The PDK used here is ASAP7 with modified .lib files: the timing, capacitance and power values were changed, while the .lef, .gds and wire RC files are unchanged. All results below are for the modified .lib, and differ from what the original PDK gives.

**config.mk**
```make
export PLATFORM = asap7
export DESIGN_NAME = gate_delay_bank
export DESIGN_NICKNAME = d
export VERILOG_FILES = /design/src/rtl/gate_delay_bank.sv
export SDC_FILE = /design/constraint.sdc
export NUM_CORES = 1
export LEC_CHECK = 0
export BC_NLDM_LIB_FILES = /design/modified/asap7sc7p5t_AO_RVT_FF_nldm_211120.lib /design/modified/asap7sc7p5t_INVBUF_RVT_FF_nldm_220122.lib /design/modified/asap7sc7p5t_OA_RVT_FF_nldm_211120.lib /design/modified/asap7sc7p5t_SIMPLE_RVT_FF_nldm_211120.lib /design/modified/asap7sc7p5t_SEQ_RVT_FF_nldm_220123.lib
export BUFFER_PORTS_ARGS = -buffer_cell BUFx4_ASAP7_75t_R
export CAP_MARGIN = 10
export CORE_MARGIN = 1
export CORE_UTILIZATION = 59
export CORNER = BC
export CTS_BUF_LIST = BUFx8_ASAP7_75t_R
export CTS_CLUSTER_SIZE = 14
export DETAILED_ROUTE_END_ITERATION = 10
export GPL_TIMING_DRIVEN = 1
export HOLD_SLACK_MARGIN = 8.0
export PLACE_DENSITY = 0.8
export SKIP_CTS_REPAIR_TIMING = 1
export SYNTH_ARGS = -nofsm -noshare
export SYNTH_HDL_FRONTEND = slang
export SYNTH_SLANG_ARGS = --single-unit
```
**constraint.sdc**
```tcl
# times in ps, capacitances in fF
create_clock -name clk -period 530 [get_ports clk]
set_clock_uncertainty 10 [all_clocks]
set_input_delay 53 -clock clk [delete_from_list [all_inputs] [get_ports clk]]
set_output_delay 53 -clock clk [all_outputs]
set_load 0.5 [all_outputs]
```
**src/rtl/gate_delay_bank.sv**
```systemverilog
// gate_delay_bank: CH independent clocked inverter/buffer channels with
// separate rise/fall delays, inertial (glitch-rejecting) delay semantics,
// a registered per-channel change strobe, and a saturating count of
// cancelled transitions.
module gate_delay_bank #(
  parameter int unsigned CH       = 4,
  parameter bit          INVERT   = 1'b1,
  parameter int unsigned RISE_CYC = 3,
  parameter int unsigned FALL_CYC = 2,
  parameter bit          INIT_V   = 1'b1,
  parameter int unsigned CNT_W    = 16
) (
  input  logic             clk,
  input  logic             rst_n,
  input  logic [CH-1:0]    in,
  input  logic             clr_cnt,
  output logic [CH-1:0]    out,
  output logic [CH-1:0]    chg,
  output logic [CH-1:0]    pend,
  output logic [CNT_W-1:0] glitch_cnt
);

  localparam int unsigned MAXD = (RISE_CYC > FALL_CYC) ? RISE_CYC : FALL_CYC;
  localparam int unsigned DW   = (MAXD < 2) ? 1 : $clog2(MAXD + 1);
  localparam int unsigned PW   = $clog2(CH + 1);
  localparam int unsigned SW   = ((CNT_W > PW) ? CNT_W : PW) + 1;

  localparam logic [DW-1:0]    RISE_D  = DW'(RISE_CYC);
  localparam logic [DW-1:0]    FALL_D  = DW'(FALL_CYC);
  localparam logic [DW-1:0]    ONE_D   = DW'(1);
  localparam logic [CNT_W-1:0] CNT_MAX = '1;

  typedef enum logic {
    IDLE    = 1'b0,
    PENDING = 1'b1
  } ch_state_e;

  ch_state_e        state_q [CH];
  ch_state_e        state_d [CH];
  logic [DW-1:0]    cnt_q   [CH];
  logic [DW-1:0]    cnt_d   [CH];
  logic [CH-1:0]    out_q, out_d;
  logic [CH-1:0]    chg_q, chg_d;
  logic [CH-1:0]    cancel;
  logic [CH-1:0]    tgt;
  logic [CNT_W-1:0] glitch_q, glitch_d;
  logic [PW-1:0]    pop;
  logic [SW-1:0]    sum;

  assign tgt = INVERT ? ~in : in;

  // Per-channel inertial delay: commit after D consecutive differing samples,
  // cancel (and flag a glitch) if the target reverts before that.
  always_comb begin
    for (int unsigned i = 0; i < CH; i++) begin
      state_d[i] = state_q[i];
      cnt_d[i]   = cnt_q[i];
      out_d[i]   = out_q[i];
      chg_d[i]   = 1'b0;
      cancel[i]  = 1'b0;
      case (state_q[i])
        IDLE: begin
          if (tgt[i] != out_q[i]) begin
            if ((tgt[i] ? RISE_D : FALL_D) == ONE_D) begin
              out_d[i] = tgt[i];
              chg_d[i] = 1'b1;
            end else begin
              state_d[i] = PENDING;
              cnt_d[i]   = ONE_D;
            end
          end
        end
        PENDING: begin
          if (tgt[i] != out_q[i]) begin
            // Delay cannot change while pending: a different target would
            // equal out and take the cancel branch instead.
            if ((cnt_q[i] + ONE_D) == (tgt[i] ? RISE_D : FALL_D)) begin
              out_d[i]   = tgt[i];
              chg_d[i]   = 1'b1;
              state_d[i] = IDLE;
              cnt_d[i]   = '0;
            end else begin
              cnt_d[i] = cnt_q[i] + ONE_D;
            end
          end else begin
            cancel[i]  = 1'b1;
            state_d[i] = IDLE;
            cnt_d[i]   = '0;
          end
        end
        default: begin
          state_d[i] = IDLE;
          cnt_d[i]   = '0;
        end
      endcase
    end
  end

  // Saturating glitch counter; a clear wins over same-edge cancellations.
  always_comb begin
    pop = '0;
    for (int unsigned i = 0; i < CH; i++) begin
      pop = pop + PW'(cancel[i]);
    end
    sum = SW'(glitch_q) + SW'(pop);
    if (clr_cnt) begin
      glitch_d = '0;
    end else if (sum > SW'(CNT_MAX)) begin
      glitch_d = CNT_MAX;
    end else begin
      glitch_d = sum[CNT_W-1:0];
    end
  end

  // State, output and counter registers with asynchronous reset.
  always_ff @(posedge clk or negedge rst_n) begin
    if (!rst_n) begin
      for (int unsigned i = 0; i < CH; i++) begin
        state_q[i] <= IDLE;
        cnt_q[i]   <= '0;
      end
      out_q    <= {CH{INIT_V}};
      chg_q    <= '0;
      glitch_q <= '0;
    end else begin
      for (int unsigned i = 0; i < CH; i++) begin
        state_q[i] <= state_d[i];
        cnt_q[i]   <= cnt_d[i];
      end
      out_q    <= out_d;
      chg_q    <= chg_d;
      glitch_q <= glitch_d;
    end
  end

  // Pending flag is a direct decode of the registered channel state.
  always_comb begin
    pend = '0;
    for (int unsigned i = 0; i < CH; i++) begin
      pend[i] = (state_q[i] == PENDING);
    end
  end

  assign out        = out_q;
  assign chg        = chg_q;
  assign glitch_cnt = glitch_q;

endmodule

```
**asap7_excerpts/config.mk**
```make
# From asap7/config.mk (excerpt)
# The design's config.mk overrides what is set with ?=.
export DONT_USE_CELLS          = *x1p*_ASAP7* *xp*_ASAP7*
export DONT_USE_CELLS          += SDF* ICG*
export MIN_ROUTING_LAYER       ?= M2
export MIN_CLK_ROUTING_LAYER   ?= M4
export MAX_ROUTING_LAYER       ?= M7
```
**asap7_excerpts/tech.lef**
```lef
# From asap7/lef/asap7_tech_1x_201209.lef (excerpt)
LAYER M1
  TYPE ROUTING ;
  DIRECTION VERTICAL ;
  PITCH 0.036 ;
  WIDTH 0.018 ;
END M1
LAYER M2
  TYPE ROUTING ;
  DIRECTION HORIZONTAL ;
  WIDTH 0.018 ;
  PITCH 0.045 0.036 ;
END M2
LAYER M3
  TYPE ROUTING ;
  DIRECTION VERTICAL ;
  PITCH 0.036 ;
  WIDTH 0.018 ;
END M3
LAYER M4
  TYPE ROUTING ;
  DIRECTION HORIZONTAL ;
  PITCH 0.048 ;
  WIDTH 0.024 ;
END M4
LAYER M5
  TYPE ROUTING ;
  DIRECTION VERTICAL ;
  PITCH 0.048 ;
  WIDTH 0.024 ;
END M5
LAYER M6
  TYPE ROUTING ;
  DIRECTION HORIZONTAL ;
  PITCH 0.064 ;
  WIDTH 0.032 ;
END M6
LAYER M7
  TYPE ROUTING ;
  DIRECTION VERTICAL ;
  PITCH 0.064 ;
  WIDTH 0.032 ;
  TYPE ROUTING ;
  DIRECTION VERTICAL ;
END M7
# From asap7/lef/asap7sc7p5t_28_R_1x_220121a.lef (excerpt)
SITE asap7sc7p5t
  CLASS CORE ;
  SIZE 0.054 BY 0.270 ;
END asap7sc7p5t
```
**asap7_excerpts/setRC.tcl**
```tcl
# From asap7/setRC.tcl (excerpt)
# Resistance in kohm and capacitance in fF, per um of wire. Final timing uses extracted values instead.
set_layer_rc -layer M2 -resistance 4.62311E-02 -capacitance 1.84542E-01
set_layer_rc -layer M3 -resistance 3.63251E-02 -capacitance 1.53955E-01
set_layer_rc -layer M4 -resistance 2.03083E-02 -capacitance 1.89434E-01
set_layer_rc -layer M5 -resistance 1.93005E-02 -capacitance 1.71593E-01
set_layer_rc -layer M6 -resistance 1.18619E-02 -capacitance 1.76146E-01
set_layer_rc -layer M7 -resistance 1.25311E-02 -capacitance 1.47030E-01
set_wire_rc -signal -resistance 3.23151E-02 -capacitance 1.73323E-01
set_wire_rc -clock -resistance 5.13971E-02 -capacitance 1.44549E-01
```
**asap7_excerpts/modified/cells.lib**
```liberty
/* modified .lib (not the original values) */
/* An excerpt, not the whole library; the values are the modified ones that the flow read. It holds,
   for a selection of cell families, the type with the most instances after synthesis of the first
   run. It also covers part of the worst setup path after layout of the first run. Delay tables are
   given for some arcs of that path, cut to the rows and columns near its slews and loads. Where
   several tables fit an arc's edges, the slowest sets its delay; tables that set no delay on this
   path are left out. The other tables are samples, cut to their first index points. All files have
   the units and conditions of the first. Other cells, attributes and tables are omitted. */
/* /design/modified/asap7sc7p5t_AO_RVT_FF_nldm_211120.lib (modified) */
library (asap7sc7p5t_AO_RVT_FF_nldm_211120) {
  delay_model : table_lookup;
  capacitive_load_unit (1,ff);
  leakage_power_unit : "1pW";
  time_unit : "1ps";
  voltage_unit : "1V";
  nom_voltage : 0.77;
  lu_table_template (delay_template_7x7_x1) {
    variable_1 : input_net_transition;
    variable_2 : total_output_net_capacitance;
  }
  power_lut_template (power_template_7x7_x1) {
    variable_1 : input_transition_time;
    variable_2 : total_output_net_capacitance;
  }
  cell (AOI21x1_ASAP7_75t_R) {
    area : 0.11664;
    leakage_power () {
      value : 58.9786;
    }
    pin (Y) {
      direction : output;
      function : "(!A1 * !B) + (!A2 * !B)";
      timing () {
        related_pin : "A1";
        timing_sense : negative_unate;
        timing_type : combinational;
        cell_rise (delay_template_7x7_x1) {
          index_1 ("20, 40");
          index_2 ("0.36, 0.72, 1.44");
          values ( \
            "12.2921, 14.2817, 17.834", \
            "15.1371, 17.6154, 21.8977" \
          );
        }
      }
      internal_power () {
        related_pin : "B";
        when : "(!A1 * !A2)";
        rise_power (power_template_7x7_x1) {
          index_1 ("5, 10, 20");
          index_2 ("0.36, 0.72");
          values ( \
            "0.285824, 0.290032", \
            "0.281014, 0.283349", \
            "0.28475, 0.285585" \
          );
        }
      }
    }
    pin (A1) {
      direction : input;
      capacitance : 1.09102;
    }
    pin (A2) {
      direction : input;
      capacitance : 0.958998;
    }
    pin (B) {
      direction : input;
      capacitance : 1.09263;
    }
  }
}
/* /design/modified/asap7sc7p5t_INVBUF_RVT_FF_nldm_220122.lib (modified) */
library (asap7sc7p5t_INVBUF_RVT_FF_nldm_211120) {
  lu_table_template (delay_template_7x7_x1) {
    variable_1 : input_net_transition;
    variable_2 : total_output_net_capacitance;
  }
  power_lut_template (power_template_7x7_x1) {
    variable_1 : input_transition_time;
    variable_2 : total_output_net_capacitance;
  }
  cell (BUFx2_ASAP7_75t_R) {
    area : 0.0729;
    leakage_power () {
      value : 53.0569;
    }
    pin (Y) {
      direction : output;
      function : "A";
      timing () {
        related_pin : "A";
        timing_sense : positive_unate;
        timing_type : combinational;
        cell_rise (delay_template_7x7_x1) {
          index_1 ("5, 10");
          index_2 ("1.44, 2.88, 5.76");
          values ( \
            "19.3778, 22.8702, 29.0628", \
            "21.7063, 25.1897, 31.3861" \
          );
        }
      }
    }
    pin (A) {
      direction : input;
      capacitance : 0.536649;
    }
  }
  cell (INVx1_ASAP7_75t_R) {
    area : 0.04374;
    leakage_power () {
      value : 29.6807;
    }
    pin (Y) {
      direction : output;
      function : "!A";
      timing () {
        related_pin : "A";
        timing_sense : negative_unate;
        timing_type : combinational;
        cell_fall (delay_template_7x7_x1) {
          index_1 ("20, 40, 80, 160");
          index_2 ("0.72, 1.44, 2.88");
          values ( \
            "10.2691, 14.0211, 19.8153", \
            "12.9044, 17.963, 25.7981", \
            "16.0164, 22.8045, 33.149", \
            "19.3804, 28.4348, 42.3148" \
          );
        }
      }
      internal_power () {
        related_pin : "A";
        rise_power (power_template_7x7_x1) {
          index_1 ("5, 10");
          index_2 ("0.72, 1.44");
          values ( \
            "0.185776, 0.191332", \
            "0.17887, 0.182214" \
          );
        }
      }
    }
    pin (A) {
      direction : input;
      capacitance : 0.560647;
    }
  }
}
/* /design/modified/asap7sc7p5t_OA_RVT_FF_nldm_211120.lib (modified) */
library (asap7sc7p5t_OA_RVT_FF_nldm_211120) {
  lu_table_template (delay_template_7x7_x1) {
    variable_1 : input_net_transition;
    variable_2 : total_output_net_capacitance;
  }
  cell (OA21x2_ASAP7_75t_R) {
    area : 0.10206;
    leakage_power () {
      value : 61.5644;
    }
    pin (Y) {
      direction : output;
      function : "(A1 * B) + (A2 * B)";
      timing () {
        related_pin : "A1";
        timing_sense : positive_unate;
        timing_type : combinational;
        cell_rise (delay_template_7x7_x1) {
          index_1 ("5, 10, 20");
          index_2 ("1.44, 2.88");
          values ( \
            "22.2499, 25.85", \
            "24.329, 27.9298", \
            "28.3151, 31.8788" \
          );
        }
      }
    }
    pin (A1) {
      direction : input;
      capacitance : 0.587439;
    }
    pin (A2) {
      direction : input;
      capacitance : 0.616065;
    }
    pin (B) {
      direction : input;
      capacitance : 0.604505;
    }
  }
}
/* /design/modified/asap7sc7p5t_SIMPLE_RVT_FF_nldm_211120.lib (modified) */
library (asap7sc7p5t_SIMPLE_RVT_FF_nldm_250407) {
  lu_table_template (delay_template_7x7) {
    variable_1 : input_net_transition;
    variable_2 : total_output_net_capacitance;
  }
  cell (AND2x2_ASAP7_75t_R) {
    area : 0.08748;
    cell_leakage_power : 49.3503;
    leakage_power () {
      value : 49.3503;
    }
    pin (Y) {
      direction : output;
      function : "(A * B)";
      timing () {
        related_pin : "A";
        timing_sense : positive_unate;
        timing_type : combinational;
        cell_rise (delay_template_7x7) {
          index_1 ("5, 10, 20");
          index_2 ("1.44, 2.88, 5.76");
          values ( \
            "22.8693, 26.7852, 33.5402", \
            "24.3957, 28.3079, 35.054", \
            "27.12, 31.0529, 37.8189" \
          );
        }
      }
    }
    pin (A) {
      direction : input;
      capacitance : 0.644701;
    }
    pin (B) {
      direction : input;
      capacitance : 0.657793;
    }
  }
  cell (FAx1_ASAP7_75t_R) {
    area : 0.20412;
    cell_leakage_power : 123.615;
    leakage_power () {
      value : 123.615;
    }
    pin (CON) {
      direction : output;
      function : "(!A * !B) + (!A * !CI) + (!B * !CI)";
      timing () {
        related_pin : "B";
        timing_sense : negative_unate;
        timing_type : combinational;
        when : "(A * !CI)";
        cell_fall (delay_template_7x7) {
          index_1 ("5, 10, 20");
          index_2 ("0.72, 1.44, 2.88");
          values ( \
            "14.5015, 18.0967, 25.0958", \
            "16.1422, 19.7854, 26.8233", \
            "19.5911, 23.2639, 30.3648" \
          );
        }
      }
      timing () {
        related_pin : "CI";
        timing_sense : negative_unate;
        timing_type : combinational;
        when : "(!A * B)";
        cell_rise (delay_template_7x7) {
          index_1 ("20, 40, 80");
          index_2 ("1.44, 2.88");
          values ( \
            "26.0273, 35.1112", \
            "33.0434, 42.6676", \
            "42.9022, 55.3584" \
          );
        }
      }
    }
    pin (SN) {
      direction : output;
      function : "(A * B * !CI) + (A * !B * CI) + (!A * B * CI) + (!A * !B * !CI)";
    }
    pin (A) {
      direction : input;
      capacitance : 2.14544;
    }
    pin (B) {
      direction : input;
      capacitance : 2.35408;
    }
    pin (CI) {
      direction : input;
      capacitance : 1.73385;
    }
  }
  cell (NAND2x1_ASAP7_75t_R) {
    area : 0.08748;
    cell_leakage_power : 57.688;
    leakage_power () {
      value : 57.688;
    }
    pin (Y) {
      direction : output;
      function : "(!A) + (!B)";
      timing () {
        related_pin : "A";
        timing_sense : negative_unate;
        timing_type : combinational;
        cell_rise (delay_template_7x7) {
          index_1 ("5, 10, 20");
          index_2 ("0.72, 1.44");
          values ( \
            "13.9589, 17.563", \
            "16.9092, 20.5348", \
            "22.1297, 26.4436" \
          );
        }
      }
    }
    pin (A) {
      direction : input;
      capacitance : 0.938713;
    }
    pin (B) {
      direction : input;
      capacitance : 0.940078;
    }
  }
  cell (NOR2x1_ASAP7_75t_R) {
    area : 0.08748;
    cell_leakage_power : 28.4412;
    leakage_power () {
      value : 28.4412;
    }
    pin (Y) {
      direction : output;
      function : "(!A * !B)";
      timing () {
        related_pin : "A";
        timing_sense : negative_unate;
        timing_type : combinational;
        cell_rise (delay_template_7x7) {
          index_1 ("5, 10, 20");
          index_2 ("0.72, 1.44, 2.88");
          values ( \
            "9.95342, 12.7246, 18.1447", \
            "11.7413, 14.6009, 20.0481", \
            "14.0446, 17.4541, 23.5068" \
          );
        }
      }
    }
    pin (A) {
      direction : input;
      capacitance : 1.01318;
    }
    pin (B) {
      direction : input;
      capacitance : 1.0269;
    }
  }
  cell (OR3x1_ASAP7_75t_R) {
    area : 0.08748;
    cell_leakage_power : 50.2366;
    leakage_power () {
      value : 50.2366;
    }
    pin (Y) {
      direction : output;
      function : "(A) + (B) + (C)";
    }
    pin (A) {
      direction : input;
      capacitance : 0.483734;
    }
    pin (B) {
      direction : input;
      capacitance : 0.453758;
    }
    pin (C) {
      direction : input;
      capacitance : 0.478238;
    }
  }
  cell (OR4x1_ASAP7_75t_R) {
    area : 0.10206;
    pin (Y) {
      direction : output;
      function : "(A) + (B) + (C) + (D)";
      timing () {
        related_pin : "D";
        timing_sense : positive_unate;
        timing_type : combinational;
        cell_fall (delay_template_7x7) {
          index_1 ("20, 40");
          index_2 ("1.44, 2.88");
          values ( \
            "36.7945, 42.4367", \
            "39.7199, 45.4434" \
          );
        }
      }
    }
    pin (A) {
      direction : input;
      capacitance : 0.486128;
    }
    pin (B) {
      direction : input;
      capacitance : 0.454097;
    }
    pin (C) {
      direction : input;
      capacitance : 0.453127;
    }
    pin (D) {
      direction : input;
      capacitance : 0.466528;
    }
  }
  cell (TIEHIx1_ASAP7_75t_R) {
    area : 0.04374;
    cell_leakage_power : 0.847549;
    leakage_power () {
      value : 0.847549;
    }
    pin (H) {
      direction : output;
      function : "1";
    }
  }
  cell (XNOR2x1_ASAP7_75t_R) {
    area : 0.17496;
    pin (Y) {
      direction : output;
      function : "(A * B) + (!A * !B)";
      timing () {
        related_pin : "B";
        timing_sense : positive_unate;
        timing_type : combinational;
        when : "A";
        cell_fall (delay_template_7x7) {
          index_1 ("10, 20");
          index_2 ("0.72, 1.44");
          values ( \
            "27.0718, 30.3138", \
            "32.6201, 35.8614" \
          );
        }
      }
    }
    pin (A) {
      direction : input;
      capacitance : 1.69803;
    }
    pin (B) {
      direction : input;
      capacitance : 1.71623;
    }
  }
  cell (XNOR2x2_ASAP7_75t_R) {
    area : 0.16038;
    cell_leakage_power : 129.667;
    leakage_power () {
      value : 129.667;
    }
    pin (Y) {
      direction : output;
      function : "(A * B) + (!A * !B)";
    }
    pin (A) {
      direction : input;
      capacitance : 1.09306;
    }
    pin (B) {
      direction : input;
      capacitance : 1.02448;
    }
  }
}
/* /design/modified/asap7sc7p5t_SEQ_RVT_FF_nldm_220123.lib (modified) */
library (asap7sc7p5t_SEQ_RVT_FF_nldm_220123) {
  lu_table_template (delay_template_7x7) {
    variable_1 : input_net_transition;
    variable_2 : total_output_net_capacitance;
  }
  power_lut_template (passive_power_template_7x1) {
    variable_1 : input_transition_time;
  }
  cell (DFFASRHQNx1_ASAP7_75t_R) {
    area : 0.37908;
    leakage_power () {
      value : 133.47;
    }
    pin (QN) {
      direction : output;
      function : "IQN";
      timing () {
        related_pin : "CLK";
        timing_sense : non_unate;
        timing_type : rising_edge;
        cell_fall (delay_template_7x7) {
          index_1 ("10, 20");
          index_2 ("1.44, 2.88, 5.76, 11.52");
          values ( \
            "63.8064, 73.4076, 88.0458, 111.659", \
            "68.0563, 77.6706, 92.3096, 115.919" \
          );
        }
      }
    }
    pin (CLK) {
      direction : input;
      capacitance : 0.432711;
      internal_power () {
        when : "(!D * !RESETN * !SETN * !QN)";
        rise_power (passive_power_template_7x1) {
          index_1 ("5, 10");
          values ( \
            "0.364605, 0.359329" \
          );
        }
      }
    }
    pin (D) {
      direction : input;
      capacitance : 0.536149;
    }
    pin (RESETN) {
      direction : input;
      capacitance : 0.690502;
    }
    pin (SETN) {
      direction : input;
      capacitance : 1.00144;
    }
    ff (IQN,IQNN) {
      clear : "!SETN";
      clocked_on : "CLK";
      next_state : "!D";
      preset : "!RESETN";
    }
  }
}
```
# results with the modified .lib
**Word level (Yosys, flattened, before mapping)**

Cells that the tools add are included.

- Bits in registers: 36
- Bits of input ports: 7
- Output and inout bits: 28
- Logic and storage cells: 162

- Add/subtract/negate cells: 8
- Magnitude comparators: 1
- Eq/ne operators: 32
- Mux-type cells: 94
- Bitwise logic cells: 5
- Reduce and logical (&&, ||, !) cells: 8

Operators with widths:

| kind | number |
|---|---|
| two-way mux 1 bit | 60 |
| two-way mux 16 bit | 2 |
| two-way mux 2 bit | 16 |
| != test 2 bit (second input constant) | 12 |
| one-hot mux 1 bit (2 select lines) | 12 |
| adder 16 x 3 -> 17 bit | 1 |
| > comparator 17 x 16 -> 1 bit (second input constant) | 1 |
| != test 2 x 1 -> 1 bit (second input constant) | 8 |
| one-hot mux 2 bit (2 select lines) | 4 |
| AND reduction 4 bit | 4 |
| adder 2 x 1 -> 2 bit (second input constant) | 4 |
| equality test 2 x 1 -> 1 bit (second input constant) | 4 |
| equality test 2 bit | 4 |
| AND reduction 2 bit | 4 |
| != test 1 bit | 4 |
| inverter 1 bit | 4 |
| inverter 4 bit | 1 |
| adder 2 x 1 -> 3 bit | 1 |
| adder 3 x 1 -> 3 bit | 1 |
| adder 1 x 1 -> 2 bit | 1 |

**Longest topological paths before layout**

Gate-level depths: netlist of the first run.

- Depth after elaboration: 11
- Depth in mapped cells: 13
- Gate-level depth less buffers: 12

**Worst setup path after synthesis of the first run**

No wires, ideal clock.

- Path kind: register -> register
- Start point: register out_q[0] (netlist: out[0])
- End point: register glitch_q[14] (netlist: glitch_cnt[14])
- Setup time: 25.4 ps
- Arrival: 458.2 ps
- Data required time: 494.6 ps
- Setup slack: 36.4 ps
- Stages on the path, launching flop included: 14
- Path buffers: 1
- Period minus slack after synthesis: 493.6 ps
- Cell sequence: DFFASRHQNx1 -> XOR2x2 -> OR2x2 -> BUFx2 -> FAx1 -> INVx1 -> FAx1 -> INVx1 -> FAx1 -> INVx1 -> OR5x1 -> OR4x1 -> XNOR2x1 -> AOI21x1

- Word-level cells in the longest chain between the ends: 10

Ends and longest elaborated chain:

| what | RTL line | text |
|---|---|---|
| from (decl) | 42 | `logic [CH-1:0] out_q, out_d;` |
| from (signal assigned) | 122 | `out_q <= {CH{INIT_V}};` |
| from (signal assigned) | 130 | `out_q <= out_d;` |
| != test 1 bit * | 74 | `if (tgt[i] != out_q[i]) begin` |
| two-way mux 1 bit * | 74 |  |
| two-way mux 1 bit * | 61 | `case (state_q[i])` |
| adder 1 x 1 -> 2 bit * | 103 | `pop = pop + PW'(cancel[i]);` |
| adder 2 x 1 -> 3 bit * | 103 |  |
| adder 3 x 1 -> 3 bit * | 103 |  |
| adder 16 x 3 -> 17 bit * | 105 | `sum = SW'(glitch_q) + SW'(pop);` |
| > comparator 17 x 16 -> 1 bit | 108 | `end else if (sum > SW'(CNT_MAX)) begin` |
| two-way mux 16 bit * | 108 |  |
| two-way mux 16 bit * | 106 | `if (clr_cnt) begin` |
| net glitch_d[14] | 46 | `logic [CNT_W-1:0] glitch_q, glitch_d;` |
| to (signal assigned) | 132 | `glitch_q <= glitch_d;` |
| to (decl) | 46 |  |

The timed path passes the listed nets; every way through them passes the cells marked *.
A chain may end at the register's enable or synchronous reset.

**Worst setup path after layout of the first run**

Ends and elaborated chain as after synthesis.

**Use of the excerpt's cells after synthesis of the first run**

Instances and area:

| library cell | number | area of all instances (um2) |
|---|---|---|
| INVx1 | 50 | 2.187 |
| DFFASRHQNx1 | 36 | 13.647 |
| AOI21x1 | 13 | 1.516 |
| OR3x1 | 13 | 1.137 |
| AND2x2 | 10 | 0.875 |
| XNOR2x2 | 8 | 1.283 |
| NAND2x1 | 8 | 0.700 |
| OA21x2 | 7 | 0.714 |
| OR4x1 | 6 | 0.612 |
| NOR2x1 | 5 | 0.437 |
| BUFx2 | 5 | 0.364 |
| FAx1 | 3 | 0.612 |
| XNOR2x1 | 2 | 0.350 |
| TIEHIx1 | 1 | 0.044 |
| other types (17) | 53 | 5.686 |
| total | 220 | 30.166 |

**Cell delays on the worst setup path of the routed design of the first run**

Loads are pin plus wire capacitance. Wire resistance can move a delay away from a plain table lookup.

- Path kind: register -> register
- Launch clock arrival: 54.9 ps

Arc by arc:

| library cell | pins | transitions | wire delay to the input (ps) | slew at the input (ps) | fanout | output load (fF) | cell delay (ps) |
|---|---|---|---|---|---|---|---|
| DFFASRHQNx1 | CLK to QN | rise to fall | 0.0 | 16.0 | 5 | 4.64 | 84.6 |
| XOR2x2 | A to Y | fall to rise | 0.3 | 56.7 | 4 | 2.53 | 66.7 |
| OR2x2 | B to Y | rise to rise | 0.1 | 24.2 | 1 | 2.50 | 24.4 |
| FAx1 | B to CON | rise to fall | 0.1 | 14.5 | 3 | 1.87 | 23.4 |
| FAx1 | CON to SN | fall to rise | 0.0 | 39.5 | 1 | 0.64 | 19.1 |
| INVx1 | A to Y | rise to fall | 0.0 | 34.3 | 1 | 2.39 | 21.5 |
| FAx1 | B to CON | fall to rise | 0.1 | 27.5 | 3 | 1.93 | 33.3 |
| INVx1 | A to Y | rise to fall | 0.1 | 46.0 | 1 | 1.82 | 20.8 |
| FAx1 | CI to CON | fall to rise | 0.1 | 26.8 | 2 | 1.84 | 30.9 |
| INVx1 | A to Y | rise to fall | 0.2 | 49.4 | 1 | 0.55 | 12.3 |
| OR5x1 | A to Y | fall to fall | 0.0 | 16.2 | 3 | 2.29 | 40.2 |
| OR4x1 | D to Y | fall to fall | 0.2 | 25.3 | 1 | 1.82 | 39.0 |
| XNOR2x1 | B to Y | fall to fall | 0.2 | 19.9 | 1 | 1.29 | 35.1 |
| AOI21x1 | A1 to Y | fall to rise | 0.1 | 27.5 | 1 | 0.72 | 15.5 |

- Arrival: 523.6 ps
- Data required time: 553.6 ps
- Setup slack: 30.0 ps

# results with the modified .lib
==> qor.txt, run 1 <==
DR iter-0 viols -> 20
# rows -> 26
Count leader, synth -> INVx1
Port bufs -> 34
Relative slew slack -> 0.615
Synth warnings -> 1
Hpwl dp -> 361 um
Multi-input gate area -> 13.4 sq um
Final Hold Viols -> 0
Post-synth top cells -> 50 x INVx1, 36 x DFFASRHQNx1, 13 x AOI21x1, 13 x OR3x1, 12 x AO21x1
Vias after detailed routing -> 2056
Core Region -> 49.7 sq um
Fill cell count -> 261
CTS Sinks -> 36
Root Driver -> BUFx8
R2R Path End -> glitch_cnt[14]
Least-Margin Pin Slew -> 123 ps
Total Routing Usage GR -> 0.0727
Tmin final -> 500 ps
Finish-stage setup viols -> 0
Reg area -> 13.6 sq um
Final Max Tran Viols -> 0
PD cells -> 13400 mW/mm^2
Syn avg cell area -> 0.137 sq um
Post-Syn Instances -> 220
R2r worst-path depth -> 12
Clock insertion delay at the later pin of the skew report -> 55 ps
Nets -> 301
Post-Route WL -> 472 um
Post-synth ARST share -> 1.00
Worst setup SP type -> flip-flop
RSZ-0062 raised after global routing -> no
Slowest stage delay, CP -> 85 ps
DRT Pass-1 Iters -> 3
Lkg Pwr -> 13.2 nW
Largest net degree at the start of global routing -> 37
Starting Density -> 0.607
Die Wd -> 9.15 um
Yosys reg bits -> 36
Worst Setup Path Type -> flip-flop to flip-flop
Placed cell count -> 335
Top-Level Pins -> 35
Critical Path RT -> 554 ps
Sequential share of the synthesized area -> 0.452
Ys flop type -> DFFASRHQNx1
Routability congestion estimate from global placement -> 0.552
Non-Filler Instances -> 344
Run status -> completed
R2r setup slk -> 30 ps
DP Area -> 36.0 sq um
Setup TNS -> 0 ps
CP max FO -> 5
Top cell type's share of synthesized area -> 0.452
Fin crit share -> 0.943
Share of layout cells above drive strength 1 -> 0.305
Routed length per instance -> 1.37 um
Via density -> 5.98
Area leader, netlist -> DFFASRHQNx1
CP Launch Point -> out[0]
CTS Buf Count -> 5
First-pass GRT wire length -> 804 um
Post-route cell area -> 37.4 sq um
Worst-path cell chain -> XOR2x2, OR2x2, FAx1, INVx1, FAx1, INVx1, FAx1, INVx1, OR5x1, OR4x1, XNOR2x1, AOI21x1
Vias in the first global route -> 1884
Fmax -> 2000 MHz
Maxcap violations -> 0
Clk pin slew, worst setup/hold paths -> 17 ps
Syn Std Cell Area -> 30.2 sq um
H-Tree Level Count -> 2
VDD IR-drop max -> 3.20 mV
Crit path max-delay cell type -> DFFASRHQNx1
Area grow syn2layout -> 23.9%
Worst r2r src -> out[0]
Clock Path Buffers -> 2
Yosys cell types -> 31
# DRC -> 0
Full die area -> 83.7 sq um
Worst hold slack -> 12.2 ps
Antenna Cells -> 0
Die Span Y -> 9.15 um
TritonCTS clock tree -> built
Endpoint class of the critical path -> flip-flop
Worst Hold Class -> input pin to async pin
Worst EP arrival -> 524 ps
Routed Antenna Nets -> 0
Area contributors post-synth -> DFFASRHQNx1 45%, INVx1 7.2%, AOI21x1 5.0%
Total gr overflow -> 0
==> registers in the layout, summed over array words and instances, names as in the netlist <==
name,count
out,4
cnt_q,8
chg,4
pend,4
glitch_cnt,16
==> metrics by stage <==
step,worst slack (ps),total power [mW],utilization
2_1_floorplan,36.4,0.363,-
3_3_place_gp,37.5,0.409,0.725
3_5_place_dp,29.1,0.411,0.725
4_1_cts,29.8,0.502,0.751
5_1_grt,16.9,0.517,0.752
6_report,30.0,0.501,0.752
==> layout by cell type, fill, tap and decap left out, types with 7 or more instances in the layout <==
master and count:
OR2x2 8, AND2x2 10, AOI21x1 13, XNOR2x2 8, TIEHIx1 36, BUFx4 34, AND3x1 8, OA21x2 7
OR3x1 13, BUFx8 7, DFFASRHQNx1 36, NAND2x1 8, INVx1 50, AO21x1 12
==> worst max-delay path, delay by kind of cell, from the launching register on <==
kind                       cells  cell delay [ps]
and+or+nand+nor                3              104
AOI/OAI and AO/OA              1               15
buffers and inverters          3               55
xor gates and xnor gates       2              102
DFF                            1               85
adders and majority gates      3              107
==> power breakdown <==
part	internal (mW)	switching, mW	total, mW	leakage (nW)
logic	0.160	0.0879	0.248	9.83
clock network	0.0598	0.0326	0.0925	0.694
registers	0.129	0.0310	0.160	2.70
==> per-layer routing <==
metal  track usage  part of all wire  wire length (um)
M2           0.163              0.37               176
M3           0.143              0.51               239
M4          0.0235             0.085                40
M5          0.0260             0.032                15
M6               0                 0                 0
M7               0                 0                 0
==> layout make-up <==
type	count	area share
clock buffers	7	0.0328
clock inverters	1	0.00195
inverters	51	0.0601
multi-input cells	124	0.358
flip-flops and latches	36	0.365
well taps	52	0.0406
tie cells	36	0.0421
repair buffers	37	0.0995
==> cells by family (layout without fill, tap and decap cells) <==
logic type,count (synthesis),after routing,synth area share
other cells,1,36,0.00145
buf+inv,59,96,0.103
flops,36,36,0.452
xor+xnor,15,15,0.0807
compound gates,42,42,0.150
fa+ha+maj,3,3,0.0203
simple gates,64,64,0.192
==> how the worst max path moves through the flow <==
stage | endpoint | cells after the start
after global routing | glitch_cnt[14] | 12
after floorplan | glitch_cnt[14] | 13
after global placement | glitch_cnt[14] | 13
after detailed placement | glitch_cnt[14] | 13
final | glitch_cnt[14] | 12
after CTS | glitch_cnt[14] | 12
Power figures use the tool's default switching activity.
==> run 2, diff against run 1 <==
BUFFER_PORTS_ARGS = unset   (was -buffer_cell BUFx4_ASAP7_75t_R)
CORE_UTILIZATION = 65   (was 59)
DONT_BUFFER_PORTS = 1   (was unset)
GPL_TIMING_DRIVEN = unset   (was 1)
PLACE_DENSITY = 0.81   (was 0.8)
clock period = 490 ps   (was 530 ps; I/O delays follow)
# results with the modified .lib
==> qor.txt, run 2 (synthesized netlist as in run 1, its figures left out) <==
Total gr overflow -> 0 (unchanged)
RSZ-0062 raised after global routing -> yes
CTS Sinks -> 36 (unchanged)
Final Hold Viols -> 13 (+13)
Setup TNS -> 0 ps (unchanged)
Clock insertion delay at the later pin of the skew report -> 54 ps (about the same)
Total Routing Usage GR -> 0.0760 (+0.00334)
Buf+Inv Stages, Crit Path -> 3 (unchanged)
Worst Setup Path Type -> flip-flop to flip-flop
Worst-path cell chain -> XNOR2x2, NAND2x2, FAx1, INVx1, FAx1, INVx1, FAx1, INVx1, OR5x1, OR4x1, XNOR2x1, AOI21x1
Delay-heaviest family, CP -> simple AND/OR/NAND/NOR gates
Finish-stage setup viols -> 0 (unchanged)
Global routing's busiest layer -> M3
Hpwl dp -> 351 um (-2.6%)
Full die area -> 77.7 sq um (-7.3%)
Crit path max-delay cell type -> DFFASRHQNx1
# DRC -> 0 (unchanged)
Share of layout cells above drive strength 1 -> 0.243 (-0.0613)
Area grow syn2layout -> 14.6%
Non-Filler Instances -> 315 (-8.4%)
DRT Pass-1 Iters -> 2 (-1)
Routing usage on M4 -> 0.0346 (+0.0111)
Least-Margin Pin Slew -> 152 ps (+29.2 ps)
Failing checks -> hold timing
Commonest cells after routing, fill and taps aside -> 50 x INVx1, 36 x DFFASRHQNx1, 36 x TIEHIx1
Routability congestion estimate from global placement -> 0.517 (-6.4%)
Fin crit share -> 0.978 (+0.0346)
Port bufs -> 0 (-100%)
Core Region -> 43.7 sq um (-12%)
Fmax -> 2090 MHz (+4.3%)
Slowest stage delay, CP -> 69 ps (-16 ps)
Placed cell count -> 297 (-11%)
Lkg Pwr -> 11.6 nW (-12%)
DR iter-0 viols -> 15 (-25%)
H-Tree Level Count -> 2 (unchanged)
DP Area -> 32.4 sq um (-10%)
CP max FO -> 3 (-2)
Vias after detailed routing -> 1967 (-4.3%)
Via density -> 6.24 (+4.5%)
Max reg flops -> 16 (unchanged)
Root Driver -> BUFx8
Post-route cell area -> 34.6 sq um (-7.5%)
Routed length per instance -> 1.57 um (+14%)
Largest net degree at the start of global routing -> 37 (unchanged)
R2r setup slk -> 11 ps (-19 ps)
Nets -> 277 (-8.0%)
Setup ws final -> 10.8 ps (-19.2 ps)
Worst setup SP type -> flip-flop
TritonCTS clock tree -> built
Antenna Cells -> 0 (unchanged)
Routed Antenna Nets -> 0 (unchanged)
Worst hold slack -> -28.0 ps (-40.2 ps)
VDD IR-drop max -> 3.86 mV (+20%)
Critical Path RT -> 513 ps (-40 ps)
Top-Level Pins -> 35 (unchanged)
Clk pin slew, worst setup/hold paths -> 16 ps (about the same)
Clock Path Buffers -> 2 (unchanged)
Die Span Y -> 8.81 um (-3.7%)
Final Max Tran Viols -> 0 (unchanged)
Worst Hold Class -> input pin to flip-flop
Starting Density -> 0.690 (+0.0822)
Vias in the first global route -> 1820 (-3.4%)
Relative slew slack -> 0.524 (-0.0912)
# rows -> 24 (-7.7%)
Maxcap violations -> 0 (unchanged)
PD cells -> 15000 mW/mm^2 (+12%)
Die Wd -> 8.81 um (-3.7%)
Post-Route WL -> 493 um (+4.4%)
Tmin final -> 479 ps (-20.8 ps)
GR M3 Demand/Resource -> 0.158 (+0.0154)
First-pass GRT wire length -> 766 um (-4.7%)
Commonest non-fill, non-tap cell in the layout -> INVx1
Run status -> complete, but fails checks
CTS Buf Count -> 5 (unchanged)
M2 usage -> 0.155 (-0.00875)
Worst EP arrival -> 502 ps (-21 ps)
Post-Place Setup Slack -> 2.24 ps (-26.9 ps)
Endpoint class of the critical path -> flip-flop
[run 2: changes by cell type in the layout (fill, tap and decap cells not counted)]
cell,change
INVx3,-1
BUFx2,+6
NAND2x1,-1
OR3x2,+1
BUFx3,+3
BUFx4,-34
NAND2x2,+1
[run 2: worst reg2reg max path, stage delays in order (launching register included)]
cell	delay, ps
DFFASRHQNx1	69
XNOR2x2	62
NAND2x2	28
FAx1	49
INVx1	19
FAx1	28
INVx1	22
FAx1	28
INVx1	11
OR5x1	39
OR4x1	40
XNOR2x1	37
AOI21x1	16
[run 2: final cells by class]
cell class / instances / area, sq um
flip-flops and latches: 36 / 13.6
repair buffers: 12 / 0.948
inverters: 51 / 2.25
fillers: 234 / 9.17
tie cells: 36 / 1.57
clock buffers: 7 / 1.22
multi-input cells: 125 / 13.5
well taps: 48 / 1.40
[run 2: final timing paths]
kind                           startpoint              to  cells past startpoint
max in group asynchronous           rst_n          out[0]                      2
max reg2reg                        out[2]  glitch_cnt[14]                     12
min reg2reg                glitch_cnt[15]  glitch_cnt[15]                      2
max                                out[2]  glitch_cnt[14]                     12
min                               clr_cnt   glitch_cnt[0]                      1
min in group asynchronous           rst_n        cnt_q[5]                      2
[run 2: routing by layer]
| metal | wire length [um] | vias to the layer above |
|---|---|---|
| M2 | 153 | 1074 |
| M6 | 0 | 0 |
| M4 | 60 | 27 |
| M5 | 22 | 0 |
| M1 | - | 746 |
| M7 | 0 | - |
| M3 | 257 | 120 |
[run 2: where the power goes]
group | internal [mW] | switching, mW
registers | 0.140 | 0.0320
clock network | 0.0635 | 0.0330
logic | 0.154 | 0.0951
total | 0.357 | 0.160
[run 2: stage by stage]
stage / power, mW / utilization
6_report: 0.517 / 0.790
5_1_grt: 0.534 / 0.790
4_1_cts: 0.504 / 0.769
3_5_place_dp: 0.409 / 0.741
3_3_place_gp: 0.407 / 0.741
2_1_floorplan: 0.393 / -
==> run 3, diff against run 2 <==
ABC_AREA = 1   (was unset)
# results with the modified .lib
==> qor.txt, run 3 <==
Worst EP arrival -> 496 ps (-6 ps)
Syn avg cell area -> 0.141 sq um (+2.8%)
Least-Margin Pin Slew -> 156 ps (+3.61 ps)
Maxcap violations -> 0 (unchanged)
Adder-Cell Fraction of Synth Area -> 0.0199 (-0.000366)
Worst hold slack -> -28.2 ps (-0.162 ps)
Commonest cells after routing, fill and taps aside -> 40 x INVx1, 36 x DFFASRHQNx1, 36 x TIEHIx1
Clock insertion delay at the later pin of the skew report -> 55 ps (about the same)
Syn Std Cell Area -> 30.7 sq um (+1.8%)
Finish-stage setup viols -> 0 (unchanged)
Starting Density -> 0.669 (-0.0208)
Relative slew slack -> 0.512 (-0.0113)
Post-synth top cells -> 41 x INVx1, 36 x DFFASRHQNx1, 31 x NOR2x1, 22 x NAND2x1, 16 x XOR2x2
Endpoint class of the critical path -> flip-flop
Sequential share of the synthesized area -> 0.444 (-0.00816)
XOR/XNOR share of the synthesized area -> 0.0888 (+0.00804)
Yosys reg bits -> 36 (unchanged)
Largest net degree at the start of global routing -> 37 (unchanged)
Share of layout cells above drive strength 1 -> 0.261 (+0.0173)
Total Routing Usage GR -> 0.0825 (+0.00645)
Clk pin slew, worst setup/hold paths -> 16 ps (about the same)
Vias after detailed routing -> 2012 (+2.3%)
R2r worst-path depth -> 12 (unchanged)
Critical Path Sink -> glitch_cnt[10]
Area grow syn2layout -> 18.7%
Synth warnings -> 1 (unchanged)
CP Launch Point -> out[2]
Failing checks -> hold timing
CP max FO -> 3 (unchanged)
Post-synth ARST share -> 1.00 (unchanged)
Post-Route WL -> 514 um (+4.3%)
DP Area -> 33.9 sq um (+4.6%)
Antenna Cells -> 0 (unchanged)
Simple logic cell fraction of the synthesized area -> 0.234 (+0.0421)
Post-Syn Instances -> 218 (-0.91%)
Ys flop type -> DFFASRHQNx1
R2r setup slk -> 19 ps (+8 ps)
Fill cell count -> 240 (+2.6%)
Clock Path Buffers -> 2 (unchanged)
H-Tree Level Count -> 2 (unchanged)
Via density -> 6.10 (-2.4%)
Port bufs -> 0 (unchanged)
Full die area -> 78.7 sq um (+1.4%)
Run status -> complete, but fails checks
Core Region -> 45.9 sq um (+5.0%)
Lkg Pwr -> 12.7 nW (+9.6%)
Count leader, synth -> INVx1
Main combinational cell family by area after synthesis -> simple AND/OR/NAND/NOR gates
VDD IR-drop max -> 3.19 mV (-17%)
Routed length per instance -> 1.56 um (-0.48%)
Max reg flops -> 16 (unchanged)
Final Max Tran Viols -> 0 (unchanged)
Worst r2r src -> out[2]
TritonCTS clock tree -> built
R2R Path End -> glitch_cnt[10]
Die Wd -> 8.87 um (+0.70%)
Routability congestion estimate from global placement -> 0.569 (+10%)
Total gr overflow -> 0 (unchanged)
Worst Setup Path Type -> flip-flop to flip-flop
Total power -> 520 uW (+0.51%)
Commonest non-fill, non-tap cell in the layout -> INVx1
# rows -> 25 (+4.2%)
Worst setup SP type -> flip-flop
CTS Buf Count -> 5 (unchanged)
Die Span Y -> 8.87 um (+0.70%)
Worst Hold Class -> input pin to flip-flop
DR iter-0 viols -> 27 (+12)
Compound-Gate Fraction of Synth Area -> 0.137 (-0.0127)
Nets -> 289 (+4.3%)
# DRC -> 0 (unchanged)
Root Driver -> BUFx8
CTS Sinks -> 36 (unchanged)
Min-delay src -> clr_cnt
Routed Antenna Nets -> 0 (unchanged)
Vias in the first global route -> 1832 (+0.66%)
First-pass GRT wire length -> 812 um (+6.0%)
Yosys cell types -> 25 (-19%)
Top cell type's share of synthesized area -> 0.444 (-0.00816)
PD cells -> 14300 mW/mm^2 (-4.7%)
Fin crit share -> 0.961 (-0.0168)
Area contributors post-synth -> DFFASRHQNx1 44%, NOR2x1 8.8%, XOR2x2 8.4%
DRT Pass-1 Iters -> 3 (+1)
Critical Path RT -> 515 ps (+2 ps)
Fmax -> 2120 MHz (+1.7%)
Hpwl dp -> 385 um (+9.7%)
Area leader, netlist -> DFFASRHQNx1
Final core utilization -> 0.794 (+0.00395)
Final Hold Viols -> 9 (-4)
Top-Level Pins -> 35 (unchanged)
Post-route cell area -> 36.5 sq um (+5.5%)
Tmin final -> 471 ps (-8.21 ps)
==> run 3: changes by cell type after synthesis, sizes merged, moves of 9 or more <==
cell,delta
XNOR2,-9
NAND2,+15
OR3,-14
XOR2,+11
AO21,-9
AND2,-10
NOR2,+27
==> run 3: layout make-up <==
cell class | count | area [sq um] | share of cell area
multi-input cells | 134 | 14.9 | 0.409
flip-flops and latches | 36 | 13.6 | 0.374
inverters | 46 | 2.14 | 0.0588
repair buffers | 20 | 1.57 | 0.0432
tie cells | 36 | 1.57 | 0.0432
well taps | 50 | 1.46 | 0.0400
clock buffers | 6 | 1.05 | 0.0288
clock inverters | 2 | 0.117 | 0.00320
==> run 3: cell families (layout without fill, tap and decap cells) <==
| family | count (synthesis) | in the layout |
|---|---|---|
| DFF | 36 | 36 |
| xor gates and xnor gates | 17 | 17 |
| adders and majority gates | 3 | 3 |
| and+or+nand+nor | 75 | 76 |
| other | 1 | 36 |
| buffers and inverters | 48 | 74 |
| AOI/OAI and AO/OA | 38 | 38 |
==> run 3: per-layer routing <==
metal	routed length (um)	vias to the layer above	track usage
M1	-	763	-
M2	175	1097	0.171
M3	263	124	0.169
M4	55	28	0.0349
M5	20	0	0.0293
M6	0	0	0
M7	0	-	0
==> run 3: worst min path at each step <==
stage                     cells after the start             to  slack, ps
after floorplan                               0         out[0]       -0.2
after global placement                        0         out[0]         12
after detailed placement                      0         out[0]         11
after CTS                                     0         out[0]        -50
after global routing                          1  glitch_cnt[4]        -30
final                                         1  glitch_cnt[4]        -28
==> run 3: where the power goes <==
part / switching, mW / internal (mW) / total, mW
sequential: 0.0286 / 0.143 / 0.172
combinational: 0.110 / 0.148 / 0.258
clock: 0.0343 / 0.0560 / 0.0903
total: 0.173 / 0.347 / 0.520
==> run 3: worst max-delay path, stage by stage, from the launching register on <==
cell	delay, ps
DFFASRHQNx1	69
XOR2x2	53
INVx1	13
NAND2x1	29
FAx1	50
INVx1	21
FAx1	30
INVx3	15
FAx1	29
INVx1	23
OR4x1	46
XOR2x2	48
AOI21x1	14
==> run 3: through the flow <==
| step | TNS [ps] | setup WS, ps | hold WS, ps | std cells |
|---|---|---|---|---|
| after CTS | -0.142 | -0.142 | -49.7 | 313 |
| after global placement | 0 | 15.4 | 12.4 | 305 |
| after floorplan | 0 | 6.63 | -0.203 | 253 |
| final | 0 | 19.0 | -28.2 | 330 |
| after global routing | -2.02 | -2.02 | -29.7 | 330 |
| after detailed placement | 0 | 5.12 | 11.3 | 305 |
